[src/rtl/hyperbus_rbus_flat_arb.sv]
// Round-robin arbiter folding NumPorts flattened regbus ports onto one
// flattened regbus master port. A stall timeout answers a hung access with
// an error so a dead downstream clock domain cannot lock a requester.
//
// state | meaning
// IDLE  | no access in flight; choose the next valid port from rr_q
// BUSY  | port gnt_q forwarded downstream; waiting for ready/timeout/withdraw
module hyperbus_rbus_flat_arb #(
  parameter int unsigned NumPorts      = 4,
  parameter int unsigned RegAddrWidth  = 32,
  parameter int unsigned RegDataWidth  = 32,
  parameter int unsigned TimeoutCycles = 256,
  parameter int unsigned CntWidth      = $clog2(TimeoutCycles + 1)
) (
  input  logic                                      clk_sys_i,
  input  logic                                      rst_sys_ni,
  input  logic [NumPorts-1:0][RegAddrWidth-1:0]     rbus_req_addr_i,
  input  logic [NumPorts-1:0]                       rbus_req_write_i,
  input  logic [NumPorts-1:0][RegDataWidth-1:0]     rbus_req_wdata_i,
  input  logic [NumPorts-1:0][RegDataWidth/8-1:0]   rbus_req_wstrb_i,
  input  logic [NumPorts-1:0]                       rbus_req_valid_i,
  output logic [NumPorts-1:0][RegDataWidth-1:0]     rbus_rsp_rdata_o,
  output logic [NumPorts-1:0]                       rbus_rsp_ready_o,
  output logic [NumPorts-1:0]                       rbus_rsp_error_o,
  output logic [RegAddrWidth-1:0]                   rbus_mst_req_addr_o,
  output logic                                      rbus_mst_req_write_o,
  output logic [RegDataWidth-1:0]                   rbus_mst_req_wdata_o,
  output logic [RegDataWidth/8-1:0]                 rbus_mst_req_wstrb_o,
  output logic                                      rbus_mst_req_valid_o,
  input  logic [RegDataWidth-1:0]                   rbus_mst_rsp_rdata_i,
  input  logic                                      rbus_mst_rsp_ready_i,
  input  logic                                      rbus_mst_rsp_error_i,
  output logic                                      timeout_o,
  output logic                                      busy_o
);

  localparam int unsigned IdxW    = (NumPorts > 1) ? $clog2(NumPorts) : 1;
  // A disabled timeout yields a zero-width counter; keep one bit so the
  // register stays legal (it is never compared in that case).
  localparam int unsigned CntW    = (CntWidth > 0) ? CntWidth : 1;
  localparam int unsigned CntLast = (TimeoutCycles > 0) ? TimeoutCycles - 1 : 0;

  typedef enum logic {IDLE, BUSY} state_e;

  state_e              state_q, state_d;
  logic [IdxW-1:0]     gnt_q, gnt_d, rr_q, rr_d;
  logic [IdxW-1:0]     pick, cand, gnt_inc;
  logic [CntW-1:0]     cnt_q, cnt_d;
  logic                any_vld, gnt_vld, to_fire, busy;
  int unsigned         idx;

  assign busy    = (state_q == BUSY);
  assign gnt_vld = rbus_req_valid_i[gnt_q];
  assign gnt_inc = (gnt_q == IdxW'(NumPorts - 1)) ? '0 : gnt_q + 1'b1;

  // First valid port scanning upward from rr_q with wrap-around.
  always_comb begin
    pick    = '0;
    cand    = '0;
    idx     = 0;
    any_vld = 1'b0;
    for (int unsigned i = 0; i < NumPorts; i++) begin
      idx = 32'(rr_q) + i;
      if (idx >= NumPorts) idx = idx - NumPorts;
      cand = IdxW'(idx);
      if (!any_vld && rbus_req_valid_i[cand]) begin
        any_vld = 1'b1;
        pick    = cand;
      end
    end
  end

  // Next-state, grant, round-robin pointer and stall counter.
  always_comb begin
    state_d = state_q;
    gnt_d   = gnt_q;
    rr_d    = rr_q;
    cnt_d   = cnt_q;
    to_fire = 1'b0;
    unique case (state_q)
      IDLE: begin
        if (any_vld) begin
          gnt_d   = pick;
          cnt_d   = '0;
          state_d = BUSY;
        end
      end
      BUSY: begin
        if (!gnt_vld) begin
          // Requester withdrew: drop the access silently.
          state_d = IDLE;
          rr_d    = gnt_inc;
        end else if (rbus_mst_rsp_ready_i) begin
          // A real response beats a timeout landing in the same cycle.
          state_d = IDLE;
          rr_d    = gnt_inc;
        end else if ((TimeoutCycles != 0) && (cnt_q == CntW'(CntLast))) begin
          to_fire = 1'b1;
          state_d = IDLE;
          rr_d    = gnt_inc;
        end else if (cnt_q != '1) begin
          cnt_d = cnt_q + 1'b1;
        end
      end
      default: state_d = IDLE;
    endcase
    if (NumPorts == 1) begin
      gnt_d = '0;
      rr_d  = '0;
    end
  end

  // State registers.
  always_ff @(posedge clk_sys_i or negedge rst_sys_ni) begin
    if (!rst_sys_ni) begin
      state_q <= IDLE;
      gnt_q   <= '0;
      rr_q    <= '0;
      cnt_q   <= '0;
    end else begin
      state_q <= state_d;
      gnt_q   <= gnt_d;
      rr_q    <= rr_d;
      cnt_q   <= cnt_d;
    end
  end

  // Downstream request: granted port's fields, only while BUSY.
  always_comb begin
    rbus_mst_req_addr_o  = '0;
    rbus_mst_req_write_o = 1'b0;
    rbus_mst_req_wdata_o = '0;
    rbus_mst_req_wstrb_o = '0;
    rbus_mst_req_valid_o = 1'b0;
    if (busy) begin
      rbus_mst_req_addr_o  = rbus_req_addr_i[gnt_q];
      rbus_mst_req_write_o = rbus_req_write_i[gnt_q];
      rbus_mst_req_wdata_o = rbus_req_wdata_i[gnt_q];
      rbus_mst_req_wstrb_o = rbus_req_wstrb_i[gnt_q];
      rbus_mst_req_valid_o = gnt_vld && !to_fire;
    end
  end

  // Upstream responses: only the granted port ever sees a completion.
  always_comb begin
    rbus_rsp_rdata_o = '0;
    rbus_rsp_ready_o = '0;
    rbus_rsp_error_o = '0;
    for (int unsigned i = 0; i < NumPorts; i++) begin
      if (busy && (gnt_q == IdxW'(i))) begin
        if (to_fire) begin
          rbus_rsp_ready_o[i] = 1'b1;
          rbus_rsp_error_o[i] = 1'b1;
        end else if (gnt_vld && rbus_mst_rsp_ready_i) begin
          rbus_rsp_ready_o[i] = 1'b1;
          rbus_rsp_error_o[i] = rbus_mst_rsp_error_i;
          rbus_rsp_rdata_o[i] = rbus_mst_rsp_rdata_i;
        end
      end
    end
  end

  assign timeout_o = to_fire;
  assign busy_o    = busy;

endmodule

[config.mk]
export PLATFORM = ihp-sg13g2
export DESIGN_NAME = hyperbus_rbus_flat_arb
export DESIGN_NICKNAME = d
export VERILOG_FILES = /design/src/rtl/hyperbus_rbus_flat_arb.sv
export SDC_FILE = /design/constraint.sdc
export NUM_CORES = 1
export LEC_CHECK = 0
export BUFFER_PORTS_ARGS = -buffer_cell sg13g2_buf_1
export CAP_MARGIN = 20
export CORE_MARGIN = 20
export CORE_UTILIZATION = 35
export DETAILED_ROUTE_END_ITERATION = 10
export PLACE_DENSITY = 0.81
export SLEW_MARGIN = 20
export SYNTH_ARGS = -nofsm -noshare
export SYNTH_HDL_FRONTEND = slang
export SYNTH_SLANG_ARGS = --single-unit
export TNS_END_PERCENT = 50
[constraint.sdc]
create_clock -name clk_sys_i -period 2.6 [get_ports clk_sys_i]
set_clock_uncertainty 0.1 [all_clocks]
set_input_delay 0.39 -clock clk_sys_i [delete_from_list [all_inputs] [get_ports clk_sys_i]]
set_output_delay 0.39 -clock clk_sys_i [all_outputs]
set_load 0.1 [all_outputs]
[ihp-sg13g2_excerpts/config.mk]
# Excerpt of ihp-sg13g2/config.mk
# The design's config.mk overrides what is set with ?=.
export DONT_USE_CELLS += \
sg13g2_lgcp_1 \
sg13g2_sighold \
sg13g2_slgcp_1 \
sg13g2_dfrbp_2
export MIN_ROUTING_LAYER    ?= Metal2
export MAX_ROUTING_LAYER    ?= Metal5
[ihp-sg13g2_excerpts/tech.lef]
# Excerpt of ihp-sg13g2/lef/sg13g2_tech.lef
LAYER Metal1
  TYPE ROUTING ;
  DIRECTION HORIZONTAL ;
  PITCH 0.42 ;
  WIDTH 0.16 ;
END Metal1
LAYER Metal2
  TYPE ROUTING ;
  DIRECTION VERTICAL ;
  PITCH 0.48 ;
  WIDTH 0.20 ;
END Metal2
LAYER Metal3
  TYPE ROUTING ;
  DIRECTION HORIZONTAL ;
  PITCH 0.42 ;
  WIDTH 0.20 ;
END Metal3
LAYER Metal4
  TYPE ROUTING ;
  DIRECTION VERTICAL ;
  PITCH 0.48 ;
  WIDTH 0.20 ;
END Metal4
LAYER Metal5
  TYPE ROUTING ;
  DIRECTION HORIZONTAL ;
  PITCH 0.42 ;
  WIDTH 0.20 ;
END Metal5
# Excerpt of ihp-sg13g2/lef/sg13g2_stdcell.lef
SITE CoreSite
  CLASS CORE ;
  SIZE 0.48 BY 3.78 ;
END CoreSite
[ihp-sg13g2_excerpts/setRC.tcl]
# Excerpt of ihp-sg13g2/setRC.tcl
# Resistance in kohm and capacitance in pF, per um of wire. Final timing uses extracted values instead.
set_layer_rc -layer Metal2 -resistance 2.53519E-03 -capacitance 1.69121E-04
set_layer_rc -layer Metal3 -resistance 1.54329E-03 -capacitance 1.82832E-04
set_layer_rc -layer Metal4 -resistance 6.31424E-04 -capacitance 1.66454E-04
set_layer_rc -layer Metal5 -resistance 6.84051E-04 -capacitance 8.57431E-05
set_wire_rc -signal -resistance 2.07259E-03 -capacitance 1.73072E-04
set_wire_rc -clock -resistance 2.48603E-03 -capacitance 1.44812E-04
[ihp-sg13g2_excerpts/cells.lib]
/* Parts of the Liberty data used for synthesis and timing (excerpt, values as in the source).
   Cells: for some kinds of gate, the type with the most total area after synthesis of the first
   run. It also covers part of the worst setup path after synthesis of the first run. Some of that
   path's arcs have their delay table, with only the index points near the path's slews and loads.
   Where several tables fit an arc's edges, the slowest sets its delay; tables that set no delay on
   this path are left out. Everything else is left out. */
/* ihp-sg13g2/lib/sg13g2_stdcell_typ_1p20V_25C.lib */
library (sg13g2_stdcell_typ_1p20V_25C) {
  delay_model : table_lookup;
  capacitive_load_unit (1,pf);
  leakage_power_unit : "1pW";
  time_unit : "1ns";
  voltage_unit : "1V";
  input_threshold_pct_fall : 50;
  input_threshold_pct_rise : 50;
  nom_temperature : 25;
  nom_voltage : 1.2;
  output_threshold_pct_fall : 50;
  output_threshold_pct_rise : 50;
  slew_lower_threshold_pct_fall : 20;
  slew_lower_threshold_pct_rise : 20;
  slew_upper_threshold_pct_fall : 80;
  slew_upper_threshold_pct_rise : 80;
  operating_conditions (sg13g2_stdcell_typ_1p20V_25C) {
    process : 1;
    temperature : 25;
    voltage : 1.2;
  }
  lu_table_template (TIMING_DELAY_7x7ds1) {
    variable_1 : input_net_transition;
    variable_2 : total_output_net_capacitance;
  }
  cell (sg13g2_a22oi_1) {
    area : 10.8486;
    pin (Y) {
      direction : "output";
      function : "!((A1*A2)+(B1*B2))";
      max_capacitance : 0.3;
      timing () {
        related_pin : "A1";
        timing_sense : negative_unate;
        timing_type : combinational;
        when : "(A2 * B1)";
        cell_fall (TIMING_DELAY_7x7ds1) {
          index_1 ("0.0186, 0.0966");
          index_2 ("0.001, 0.0234, 0.039");
          values ( \
            "0.0444888, 0.13967, 0.203851", \
            "0.0760862, 0.181709, 0.246306" \
          );
        }
      }
    }
    pin (A1) {
      direction : "input";
      capacitance : 0.00310361;
      rise_capacitance : 0.00308057;
      fall_capacitance : 0.00312665;
    }
    pin (A2) {
      direction : "input";
      capacitance : 0.00309569;
      rise_capacitance : 0.00314706;
      fall_capacitance : 0.00304433;
    }
    pin (B1) {
      direction : "input";
      capacitance : 0.00303787;
      rise_capacitance : 0.00317505;
      fall_capacitance : 0.0029007;
    }
    pin (B2) {
      direction : "input";
      capacitance : 0.00301539;
      rise_capacitance : 0.00307879;
      fall_capacitance : 0.002952;
    }
  }
  cell (sg13g2_and2_1) {
    area : 9.072;
    cell_leakage_power : 137.61;
    pin (X) {
      direction : "output";
      function : "(A*B)";
      max_capacitance : 0.3;
    }
    pin (A) {
      direction : "input";
      capacitance : 0.00254256;
      rise_capacitance : 0.00254437;
      fall_capacitance : 0.00254074;
    }
    pin (B) {
      direction : "input";
      capacitance : 0.00253612;
      rise_capacitance : 0.0025895;
      fall_capacitance : 0.00248274;
    }
  }
  cell (sg13g2_and3_1) {
    area : 12.7008;
    pin (X) {
      direction : "output";
      function : "(A*B*C)";
      max_capacitance : 0.3;
      timing () {
        related_pin : "B";
        timing_sense : positive_unate;
        timing_type : combinational;
        cell_rise (TIMING_DELAY_7x7ds1) {
          index_1 ("0.0186, 0.0966, 0.174, 0.3294");
          index_2 ("0.001, 0.0234");
          values ( \
            "0.0991048, 0.174572", \
            "0.129781, 0.205969", \
            "0.152556, 0.230409", \
            "0.186527, 0.267492" \
          );
        }
      }
    }
    pin (A) {
      direction : "input";
      capacitance : 0.00253572;
      rise_capacitance : 0.0025286;
      fall_capacitance : 0.00254283;
    }
    pin (B) {
      direction : "input";
      capacitance : 0.00251441;
      rise_capacitance : 0.00255653;
      fall_capacitance : 0.00247229;
    }
    pin (C) {
      direction : "input";
      capacitance : 0.00252248;
      rise_capacitance : 0.00257661;
      fall_capacitance : 0.00246835;
    }
  }
  cell (sg13g2_buf_2) {
    area : 9.072;
    pin (X) {
      direction : "output";
      function : "A";
      max_capacitance : 0.6;
      timing () {
        related_pin : "A";
        timing_sense : positive_unate;
        timing_type : combinational;
        cell_rise (TIMING_DELAY_7x7ds1) {
          index_1 ("0.0186, 0.0966, 0.174");
          index_2 ("0.001, 0.0468");
          values ( \
            "0.0560683, 0.126202", \
            "0.0935084, 0.164723", \
            "0.117733, 0.190429" \
          );
        }
      }
    }
    pin (A) {
      direction : "input";
      capacitance : 0.00261926;
      rise_capacitance : 0.002663;
      fall_capacitance : 0.00257552;
    }
  }
  cell (sg13g2_buf_8) {
    area : 23.5872;
    cell_leakage_power : 692.69;
    pin (X) {
      direction : "output";
      function : "A";
      max_capacitance : 2.4;
      timing () {
        related_pin : "A";
        timing_sense : positive_unate;
        timing_type : combinational;
        cell_rise (TIMING_DELAY_7x7ds1) {
          index_1 ("0.174, 0.3294, 0.6408, 1.263");
          index_2 ("0.001, 0.1872");
          values ( \
            "0.118276, 0.194256", \
            "0.153844, 0.234287", \
            "0.202884, 0.292883", \
            "0.269509, 0.377137" \
          );
        }
      }
    }
    pin (A) {
      direction : "input";
      capacitance : 0.00856578;
      rise_capacitance : 0.00870885;
      fall_capacitance : 0.00842272;
    }
  }
  cell (sg13g2_dfrbpq_1) {
    area : 48.9888;
    cell_leakage_power : 510.516;
    pin (Q) {
      direction : "output";
      function : "IQ";
      max_capacitance : 0.3;
      timing () {
        related_pin : "CLK";
        timing_sense : non_unate;
        timing_type : rising_edge;
        cell_rise (TIMING_DELAY_7x7ds1) {
          index_1 ("0.0186, 0.0966");
          index_2 ("0.0648, 0.108, 0.18");
          values ( \
            "0.336742, 0.456284, 0.655461", \
            "0.374646, 0.494267, 0.693571" \
          );
        }
      }
    }
    pin (CLK) {
      direction : "input";
      capacitance : 0.00276968;
      rise_capacitance : 0.00296935;
      fall_capacitance : 0.00253673;
    }
    pin (D) {
      direction : "input";
      capacitance : 0.00141962;
      rise_capacitance : 0.00140953;
      fall_capacitance : 0.00142972;
    }
    pin (RESET_B) {
      direction : "input";
      capacitance : 0.00508666;
      rise_capacitance : 0.00509659;
      fall_capacitance : 0.00507838;
    }
    ff (IQ,IQN) {
      clear : "RESET_B'";
      clocked_on : "CLK";
      next_state : "D";
    }
  }
  cell (sg13g2_mux4_1) {
    area : 38.1024;
    cell_leakage_power : 464.975;
    pin (X) {
      direction : "output";
      function : "(A0*(!S0*!S1))+(A1*(S0*!S1))+(A2*(!S0*S1))+(A3*(S0*S1))";
      max_capacitance : 0.3;
    }
    pin (A0) {
      direction : "input";
      capacitance : 0.0027824;
      rise_capacitance : 0.00282588;
      fall_capacitance : 0.00273892;
    }
    pin (A1) {
      direction : "input";
      capacitance : 0.00275974;
      rise_capacitance : 0.00280055;
      fall_capacitance : 0.00271894;
    }
    pin (A2) {
      direction : "input";
      capacitance : 0.00278105;
      rise_capacitance : 0.0028228;
      fall_capacitance : 0.0027393;
    }
    pin (A3) {
      direction : "input";
      capacitance : 0.00284281;
      rise_capacitance : 0.00288339;
      fall_capacitance : 0.00280222;
    }
    pin (S0) {
      direction : "input";
      capacitance : 0.00824878;
      rise_capacitance : 0.00983066;
      fall_capacitance : 0.0066669;
    }
    pin (S1) {
      direction : "input";
      capacitance : 0.00501805;
      rise_capacitance : 0.0050733;
      fall_capacitance : 0.0049628;
    }
  }
  cell (sg13g2_nor2_1) {
    area : 7.2576;
    pin (Y) {
      direction : "output";
      function : "!(A+B)";
      max_capacitance : 0.3;
      timing () {
        related_pin : "B";
        timing_sense : negative_unate;
        timing_type : combinational;
        cell_rise (TIMING_DELAY_7x7ds1) {
          index_1 ("0.0966, 0.174, 0.3294");
          index_2 ("0.0648, 0.108, 0.18");
          values ( \
            "0.442158, 0.690831, 1.10461", \
            "0.476635, 0.725244, 1.14", \
            "0.54924, 0.798443, 1.21217" \
          );
        }
      }
    }
    pin (A) {
      direction : "input";
      capacitance : 0.00304068;
      rise_capacitance : 0.00301218;
      fall_capacitance : 0.00306918;
    }
    pin (B) {
      direction : "input";
      capacitance : 0.00291906;
      rise_capacitance : 0.00299277;
      fall_capacitance : 0.00284534;
    }
  }
}
Cells and area after synthesis of the first run, for the excerpt's cell types
- cells by type (cell type ; count ; total area (um2)):
    mux4_1 ; 70 ; 2667.2
    and2_1 ; 202 ; 1832.5
    dfrbpq_1 ; 14 ; 685.8
    buf_8 ; 9 ; 212.3
    buf_2 ; 16 ; 145.2
    nor2_1 ; 13 ; 94.3
    and3_1 ; 1 ; 12.7
    a22oi_1 ; 1 ; 10.8
    types not in the excerpt (24) ; 95 ; 932.6
    all cells ; 421 ; 6593.5

Slew, load and delay along the worst setup path after synthesis of the first run
OpenSTA, ideal clock, no wires.
- path kind: reg2out
- launch clock arrival: 0.0000 ns
- arcs (cell type ; timing arc ; edge in and out ; slew at the input (ns) ; output load (pF) ; cell delay (ns) ; output arrival (ns)):
    dfrbpq_1 ; CLK to Q ; rise to rise ; 0.0000 ; 0.1087 ; 0.4492 ; 0.4492
    buf_8 ; A to X ; rise to rise ; 0.4451 ; 0.0137 ; 0.1778 ; 0.6270
    buf_1 ; A to X ; rise to rise ; 0.0399 ; 0.0250 ; 0.1291 ; 0.7561
    and3_1 ; B to X ; rise to rise ; 0.1103 ; 0.0027 ; 0.1395 ; 0.8956
    buf_2 ; A to X ; rise to rise ; 0.0324 ; 0.0208 ; 0.0931 ; 0.9887
    a22oi_1 ; A1 to Y ; rise to fall ; 0.0538 ; 0.0114 ; 0.1051 ; 1.0937
    nor2_1 ; B to Y ; fall to rise ; 0.1049 ; 0.1000 ; 0.6485 ; 1.7422
- arrival: 1.7422 ns
- data required time: 2.1100 ns
- setup slack: 0.3678 ns

==> flow_metrics.env, run 1 <==
export IMPL_status="completed"
export IMPL_fmax_mhz=431
export IMPL_end_kind="output port"
export IMPL_diodes=0
export IMPL_dieArea_um2=31400
export IMPL_grt_pass1_wl_um=49100
export IMPL_slew_limit_headroom=0.810
export IMPL_hold_buffers=0
export IMPL_arrival_ns=1.83
export IMPL_final_core_util=0.626
export IMPL_dp_cells=959
export IMPL_postCtsSetupRepairBufs=0
export IMPL_place_congestion=0.775
export IMPL_layout_drive_gt1_share=0.165
export IMPL_hold_viol_final=0
export IMPL_holdPathStages=1
export IMPL_cp_buffers_inverters=4
export IMPL_wl_metal4_um=3090
export IMPL_wl_metal2_um=16300
export IMPL_cts_max_path_buffers=2
export IMPL_r2r_slack_ns=0.99
export IMPL_antenna_found_initial=0
export IMPL_gr_total_overflow=0
export IMPL_hp_class="flop to flop"
export IMPL_cts_tree="built"
export IMPL_pwr_density_cell_nw_per_um2=562
export IMPL_timing_setup_tns_ns=0
export IMPL_detail_route_antenna_nets=0
export IMPL_criticalPathCategory="flop to output port"
export IMPL_synthToLayoutAreaGrowth_pct=71.8
export IMPL_setup_viol=0
export IMPL_cp_slowest_cell="buf_1"
export IMPL_nNetsFinal=1280
export IMPL_nWellTaps=0
export IMPL_firstDrtPassIters=5
export IMPL_crit_path_start_kind="flop"
export IMPL_coreArea_um2=18100
export IMPL_drt_iter0_drc=452
export IMPL_initial_utilization=0.364
export IMPL_rr_worst_depth=6
export IMPL_ir_drop_uv=6770
export IMPL_period_share=0.892
export IMPL_cts_repair_resize_count=0
export IMPL_slowest_delay_ns=0.34
export IMPL_critical_path_top_delay_family="buffers and inverters"
export IMPL_grt_max_degree=9
export IMPL_dieWidth_um=177
export IMPL_clock_sinks=14
export IMPL_root_buffer="buf_4"
export IMPL_reg2reg_to="cnt_q[5]$_DFFE_PN0P_"
export IMPL_cap_viol_max_count=0
export IMPL_period_needed_ns=2.32
export IMPL_via_count=5540
export IMPL_ys_seq_area_frac=0.104
export IMPL_synth_cell_type_count=32
export IMPL_wl_per_cell_um=38.8
export IMPL_die_y_um=177
export IMPL_leakage_uw=0.521
export IMPL_rsz0062_at_grt="no"
export IMPL_synth_seq_cells=14
export IMPL_critPathMaxFanout=8
export IMPL_cts_reportedPaths_clkPinSlew_ns=0.05
export IMPL_wl_metal3_um=17900
export IMPL_synth_area_um2=6590
export IMPL_hpwl_um=35100
export IMPL_rows=35
export IMPL_htree_num_levels=1
export IMPL_finalNonFillerCells=962
export IMPL_grtUsageTotal=0.150
export IMPL_drcViolationCount=0
export IMPL_path_cells="buf_2 -> buf_2 -> buf_1 -> mux4_1 -> and2_1 -> buf_4"
export IMPL_syn_nets=737
export IMPL_avgViaCountPerCell=5.76
export IMPL_fanout_violations=0
export IMPL_finalInstanceArea_um2=11300
export IMPL_hold_path_end="cnt_q[8]$_DFFE_PN0P_"
export IMPL_clkLatencyLatePin_ns=0.18
export IMPL_worstHoldStart="cnt_q[8]$_DFFE_PN0P_"
export IMPL_tightest_slew_ns=0.476
export IMPL_synth_warnings=1
export IMPL_numPortBuffers=523
export IMPL_drt_wl_total_um=37300
export IMPL_fillCellCount=939
export IMPL_cp_common_cell="buf_2"
export IMPL_ys_flop_type="dfrbpq_1"
export IMPL_cts_buffers=3
export IMPL_placed_area_um2=11300
export IMPL_cp_required_ns=2.11
export IMPL_synthCells=421
export IMPL_slew_viol_final=0
export IMPL_grt_pass1_vias=5251
export IMPL_num_io_pins=524
export IMPL_rr_startpoint="gnt_q[0]$_DFFE_PN0P_"
export IMPL_syn_avg_cell_area_um2=15.7
metrics by stage:
step,total power [uW],hold slack (ns),setup slack (ns)
after global placement,6210,0.182,0.523
after detailed placement,6280,0.182,0.471
after floorplan,4790,0.166,0.368
after CTS,6370,0.196,0.266
after global routing,6560,0.207,0.199
final,6360,0.191,0.280
worst max-delay path by stage:
stage	startpoint	to	slack (ns)	cells after the start
floorplan	busy_o$_DFF_PN0_	rbus_rsp_error_o[0]	0.37	6
global placement	rbus_mst_rsp_ready_i	rbus_rsp_rdata_o[28]	0.52	7
detailed placement	gnt_q[0]$_DFFE_PN0P_	rbus_mst_req_addr_o[25]	0.47	6
CTS	gnt_q[0]$_DFFE_PN0P_	rbus_mst_req_addr_o[25]	0.27	6
global route	gnt_q[0]$_DFFE_PN0P_	rbus_mst_req_addr_o[25]	0.20	6
finish	gnt_q[0]$_DFFE_PN0P_	rbus_mst_req_addr_o[25]	0.28	6
worst reg2reg max path, stage by stage, from the launching register on:
cell	delay, ns
dfrbpq_1	0.30
buf_2	0.22
mux4_1	0.24
nand3_1	0.18
buf_1	0.19
or4_1	0.22
o21ai_1	0.04
final cells by class:
| cell class | count | area [um2] | share of cell area |
|---|---|---|---|
| Multi-Input combinational cell | 355 | 5350 | 0.472 |
| Inverter | 7 | 38.1 | 0.00336 |
| Timing Repair Buffer | 583 | 5210 | 0.460 |
| Clock buffer | 3 | 43.5 | 0.00384 |
| Sequential cell | 14 | 686 | 0.0605 |
layout by cell type (no fill, tap or decap), drive strengths merged, types with 2 or more instances in the layout:
cell type,Yosys,final
a21o,2,2
a21oi,11,11
and2,202,202
buf,45,586
dfrbpq,14,14
inv,7,7
mux2,4,4
mux4,70,70
nand2,10,10
nand3,5,5
nand3b,3,3
nand4,3,3
nor2,15,15
nor2b,3,3
nor3,4,4
nor4,2,2
o21ai,10,10
or4,3,3
layer usage:
metal,GRT usage,part of all wire,vias to the layer above
Metal1,-,-,2663
Metal5,0,0.000080,-
Metal2,0.347,0.44,2569
Metal4,0.0263,0.083,2
Metal3,0.243,0.48,306
synthesized netlist by cell type, types with 2 or more instances:
cell,count,area share
dfrbpq_1,14,0.10
buf_1,18,0.020
nor2_2,2,0.0033
o21ai_1,10,0.014
or4_1,3,0.0066
mux4_1,70,0.40
nor3_2,3,0.0074
nor2_1,13,0.014
nand3b_1,3,0.0058
a21oi_1,11,0.015
nand3_1,5,0.0069
buf_4,2,0.0044
nand4_1,3,0.0050
and2_1,202,0.28
a21o_1,2,0.0039
nor2b_1,3,0.0041
inv_1,7,0.0058
mux2_1,4,0.011
buf_2,16,0.022
buf_8,9,0.032
nand2_1,10,0.011
logic make-up (layout without fill, tap and decap cells):
logic type	count (synthesis)	count (layout)	synth area share
simple gates	255	255	0.357
buf+inv	52	593	0.0842
compound gates	25	25	0.0366
mux	74	74	0.416
xor+xnor	1	1	0.00220
flops	14	14	0.104
sequential cells by signal (all words and copies together), names as in the netlist:
name	count
rr_q	2
busy_o	1
cnt_q	9
gnt_q	2
power breakdown:
part	switching (uW)	internal, uW
logic	3640	2220
clock network	43.1	42.6
registers	47.8	368
(Power assumes the default switching activity.)
==> inputs of run 2 (changes only) <==
CAP_MARGIN = unset   (was 20)
MAX_ROUTING_LAYER = Metal4   (was unset)
PLACE_DENSITY = 0.84   (was 0.81)
==> run 2 against run 1 <==
Net effect:
- highest routed layer is now Metal4
- die area unchanged
- clock power is 2.4% higher
- clock-buffer cell count is the same
==> flow_metrics.env, run 2 (synthesized netlist as in run 1, its figures left out) <==
export IMPL_wl_metal2_um=16900
export IMPL_grt_max_degree=9
export IMPL_arrival_ns=1.81
export IMPL_gr_total_overflow=0
export IMPL_nWellTaps=0
export IMPL_finalPower_uw=6190
export IMPL_grt_pass1_wl_um=51500
export IMPL_ir_drop_uv=11400
export IMPL_tightest_slew_ns=0.474
export IMPL_hpwl_um=35800
export IMPL_nNetsFinal=1282
export IMPL_combinationalPowerShare=0.917
export IMPL_slew_limit_headroom=0.811
export IMPL_p_switching_uw=3750
export IMPL_fmax_mhz=436
export IMPL_drt_wl_total_um=38200
export IMPL_largestRegisters="cnt_q: 9 flops, gnt_q: 2 flops, rr_q: 2 flops"
export IMPL_hold_buffers=0
export IMPL_num_io_pins=524
export IMPL_cts_max_path_buffers=2
export IMPL_via_count=5755
export IMPL_setup_viol=0
export IMPL_pwr_density_cell_nw_per_um2=543
export IMPL_dieArea_um2=31400
export IMPL_final_common_cell="buf_1"
export IMPL_grtUsageTotal=0.216
export IMPL_status="completed"
export IMPL_dieWidth_um=177
export IMPL_criticalPathCategory="flop to output port"
export IMPL_detail_route_antenna_nets=0
export IMPL_hold_viol_final=0
export IMPL_avgViaCountPerCell=5.97
export IMPL_wl_per_cell_um=39.6
export IMPL_cts_buffers=3
export IMPL_coreArea_um2=18100
export IMPL_end_kind="output port"
export IMPL_clkLatencyLatePin_ns=0.18
export IMPL_place_congestion=1.03
export IMPL_die_y_um=177
export IMPL_clock_sinks=14
export IMPL_cts_tree="built"
export IMPL_period_share=0.883
export IMPL_crit_path_start_kind="flop"
export IMPL_clockPowerShare=0.014
export IMPL_finalInstanceArea_um2=11400
export IMPL_leakage_uw=0.524
export IMPL_synthToLayoutAreaGrowth_pct=72.8
export IMPL_wl_metal3_um=18000
export IMPL_numPortBuffers=523
export IMPL_rsz0062_at_grt="no"
export IMPL_hp_class="flop to flop"
export IMPL_wl_metal4_um=3250
export IMPL_swShare=0.606
export IMPL_period_needed_ns=2.30
export IMPL_antenna_found_initial=0
export IMPL_largest_reg_flops=9
export IMPL_root_buffer="buf_4"
export IMPL_cts_repair_resize_count=0
export IMPL_placed_area_um2=11400
export IMPL_firstDrtPassIters=4
export IMPL_final_core_util=0.630
export IMPL_rows=35
export IMPL_layout_drive_gt1_share=0.136
export IMPL_cts_reportedPaths_clkPinSlew_ns=0.05
export IMPL_internal_power_uw=2440
export IMPL_critPathMaxFanout=8
export IMPL_timing_setup_tns_ns=0
export IMPL_htree_num_levels=1
export IMPL_postCtsSetupRepairBufs=0
export IMPL_seqPwrFrac=0.069
export IMPL_initial_utilization=0.364
export IMPL_top_register="cnt_q"
export IMPL_cap_viol_max_count=0
export IMPL_slew_viol_final=0
export IMPL_final_cell_mix="463 x buf_1, 202 x and2_1, 70 x mux4_1"
export IMPL_drcViolationCount=0
export IMPL_cp_required_ns=2.11
export IMPL_grt_pass1_vias=5429
export IMPL_diodes=0
export IMPL_drt_iter0_drc=491
export IMPL_fanout_violations=0
[run 2: cell types whose count changed in the layout (fill, tap and decap cells not counted)]
cell and delta:
buf_4 +19, buf_1 +30, buf_2 -47
[run 2: worst max-delay path, cell delays in order (launching register included)]
cell	delay, ns
dfrbpq_1	0.28
nor2b_1	0.16
nand2_1	0.13
nor3_2	0.27
buf_1	0.20
buf_1	0.13
and2_1	0.10
buf_1	0.35
[run 2: power by group through the flow]
stage | Combinational [uW] | Sequential (uW) | Clock (uW)
after floorplan | 4370 | 417 | 0
after global placement | 5560 | 428 | 0
after detailed placement | 5650 | 429 | 0
after CTS | 5660 | 426 | 90.2
after global routing | 5830 | 434 | 99.5
final | 5680 | 425 | 88.1
[run 2: final timing paths]
kind / from / to / slack [ns] / cells after the start
worst min register to register: cnt_q[8]$_DFFE_PN0P_ / cnt_q[8]$_DFFE_PN0P_ / 0.19 / 1
min in group asynchronous: rst_sys_ni / busy_o$_DFF_PN0_ / 0.47 / 1
worst min-delay path: cnt_q[8]$_DFFE_PN0P_ / cnt_q[8]$_DFFE_PN0P_ / 0.19 / 1
worst max-delay path: busy_o$_DFF_PN0_ / rbus_rsp_rdata_o[81] / 0.30 / 7
max in group asynchronous: rst_sys_ni / gnt_q[0]$_DFFE_PN0P_ / 1.68 / 2
worst max register to register: gnt_q[1]$_DFFE_PN0P_ / cnt_q[6]$_DFFE_PN0P_ / 1.04 / 6
[run 2: routing by layer]
metal | global-route usage | part of all wire
Metal2 | 0.371 | 0.44
Metal3 | 0.243 | 0.47
Metal4 | 0.0251 | 0.085
Metal5 | - | 0
[run 2: cell type report]
class                           instances  area [um2]
Multi-Input combinational cell        355        5350
Inverter                                7        38.1
Sequential cell                        14         686
Fill cell                             913        6700
Timing Repair Buffer                  585        5280
Clock buffer                            3        43.5
[run 2: metrics by stage]
step / std cells / hold WS (ns) / worst slack [ns]
global route: 964 / 0.217 / 0.111
detailed placement: 961 / 0.182 / 0.468
CTS: 964 / 0.198 / 0.261
floorplan: 421 / 0.166 / 0.368
global placement: 961 / 0.182 / 0.512
finish: 964 / 0.194 / 0.304
==> inputs of run 3 (changes only) <==
CELL_PAD_IN_SITES_DETAIL_PLACEMENT = 0   (was unset)
CELL_PAD_IN_SITES_GLOBAL_PLACEMENT = 1   (was unset)
CORE_UTILIZATION = 26   (was 35)
PLACE_DENSITY = 0.93   (was 0.84)
==> run 3 against run 2 <==
Net effect:
- largest cell class is now non-clock buffers
- global-route usage decreased by 5.4 points
- clock-buffer cell count stayed put
- register-to-register slack got worse by 0.03 ns
- routed wire length decreased by 3.0%
- first-iteration DRC count fell by 42%
- sequential share of layout area fell by 0.61 points
- clock power up 57%
- critical path depth down 1
- via count down 8.1%
- combinational power up 4.8%
- hold slack worse by 0.0071 ns
- utilization is 12 points lower
==> flow_metrics.env, run 3 (synthesized netlist as in run 1, its figures left out) <==
export IMPL_status="completed"
export IMPL_synthToLayoutAreaGrowth_pct=92.2
export IMPL_detail_route_antenna_nets=0
export IMPL_nNetsFinal=1283
export IMPL_period_needed_ns=2.29
export IMPL_drt_iter0_drc=283
export IMPL_top_register="cnt_q"
export IMPL_numPortBuffers=523
export IMPL_layout_drive_gt1_share=0.204
export IMPL_initial_utilization=0.268
export IMPL_num_io_pins=524
export IMPL_firstDrtPassIters=4
export IMPL_drcViolationCount=0
export IMPL_placed_area_um2=12600
export IMPL_cap_viol_max_count=0
export IMPL_leakage_uw=0.885
export IMPL_dieWidth_um=199
export IMPL_cts_tree="built"
export IMPL_wl_per_cell_um=38.4
export IMPL_final_common_cell="buf_1"
export IMPL_gr_total_overflow=0
export IMPL_area_sequential_um2=686
export IMPL_cts_repair_resize_count=0
export IMPL_fmax_mhz=437
export IMPL_cp_required_ns=2.11
export IMPL_critPathMaxFanout=8
export IMPL_rows=41
export IMPL_pwr_density_cell_nw_per_um2=514
export IMPL_avgViaCountPerCell=5.48
export IMPL_via_count=5290
export IMPL_fillCellCount=1413
export IMPL_multi_input_area_um2=5350
export IMPL_arrival_ns=1.80
export IMPL_antenna_found_initial=0
export IMPL_die_y_um=199
export IMPL_pre_cts_slack_ns=0.433
export IMPL_setup_viol=0
export IMPL_final_cell_mix="398 x buf_1, 202 x and2_1, 128 x buf_8"
export IMPL_cts_reportedPaths_clkPinSlew_ns=0.03
export IMPL_timing_setup_tns_ns=0
export IMPL_grt_pass1_wl_um=49500
export IMPL_end_kind="output port"
export IMPL_finalInstanceArea_um2=12700
export IMPL_htree_num_levels=1
export IMPL_diodes=0
export IMPL_criticalPathCategory="flop to output port"
export IMPL_slew_limit_headroom=0.824
export IMPL_period_share=0.879
export IMPL_postCtsSetupRepairBufs=0
export IMPL_drt_wl_total_um=37100
export IMPL_hpwl_um=34700
export IMPL_fanout_violations=0
export IMPL_rsz0062_at_grt="no"
export IMPL_dieArea_um2=39700
export IMPL_coreArea_um2=24600
export IMPL_ir_drop_uv=8120
export IMPL_fin_ws_ns=0.313
export IMPL_hp_class="flop to flop"
export IMPL_tightest_slew_ns=0.441
export IMPL_largestRegisters="cnt_q: 9 flops, gnt_q: 2 flops, rr_q: 2 flops"
export IMPL_root_buffer="buf_8"
export IMPL_hold_buffers=0
export IMPL_clkLatencyLatePin_ns=0.13
export IMPL_clock_sinks=14
export IMPL_slew_viol_final=0
export IMPL_cts_buffers=3
export IMPL_crit_path_start_kind="flop"
export IMPL_nWellTaps=0
export IMPL_place_congestion=0.974
export IMPL_hold_viol_final=0
export IMPL_grt_max_degree=9
export IMPL_cts_max_path_buffers=2
export IMPL_final_core_util=0.515
export IMPL_grt_pass1_vias=5425
export IMPL_largest_reg_flops=9
export IMPL_grtUsageTotal=0.161
## run 3: metrics by stage
stage          power (uW)  hold WS, ns  std cells
2_1_floorplan        4790        0.166        421
3_3_place_gp         6360        0.177        962
3_5_place_dp         6400        0.180        962
4_1_cts              6550        0.189        965
5_1_grt              6740        0.201        965
6_report             6520        0.187        965
## run 3: worst paths after layout
check	slack [ns]	cells past startpoint	startpoint	endpoint
worst min register to register	0.19	1	cnt_q[8]$_DFFE_PN0P_	cnt_q[8]$_DFFE_PN0P_
worst max-delay path	0.31	6	gnt_q[0]$_DFFE_PN0P_	rbus_mst_req_wdata_o[25]
min in group asynchronous	0.51	1	rst_sys_ni	rr_q[1]$_DFFE_PN0P_
worst min-delay path	0.19	1	cnt_q[8]$_DFFE_PN0P_	cnt_q[8]$_DFFE_PN0P_
worst max register to register	1.01	8	busy_o$_DFF_PN0_	cnt_q[1]$_DFFE_PN0P_
max in group asynchronous	1.62	2	rst_sys_ni	gnt_q[0]$_DFFE_PN0P_
## run 3: area by class of cell
type | instances | share of cell area
Timing Repair Buffer | 586 | 0.515
Multi-Input combinational cell | 355 | 0.422
Sequential cell | 14 | 0.0541
Clock buffer | 3 | 0.00558
Inverter | 7 | 0.00301
## run 3: critical path, stage by stage, from the launching register on
cell and delay, ns:
dfrbpq_1 0.34, buf_2 0.20, buf_1 0.22, buf_1 0.37, mux4_1 0.33, and2_1 0.10, buf_8 0.11
## run 3: layer usage
layer | share of wire | vias up | GRT usage | wire length [um]
Metal4 | 0.040 | 0 | 0.00497 | 1490
Metal1 | - | 2666 | - | -
Metal2 | 0.48 | 2458 | 0.275 | 17700
Metal5 | 0 | - | - | 0
Metal3 | 0.48 | 166 | 0.194 | 17900
## run 3: where the power goes
group | total [uW] | internal [uW] | switching, uW
logic | 5950 | 2320 | 3630
clock network | 138 | 85.3 | 51.9
registers | 433 | 370 | 63.5
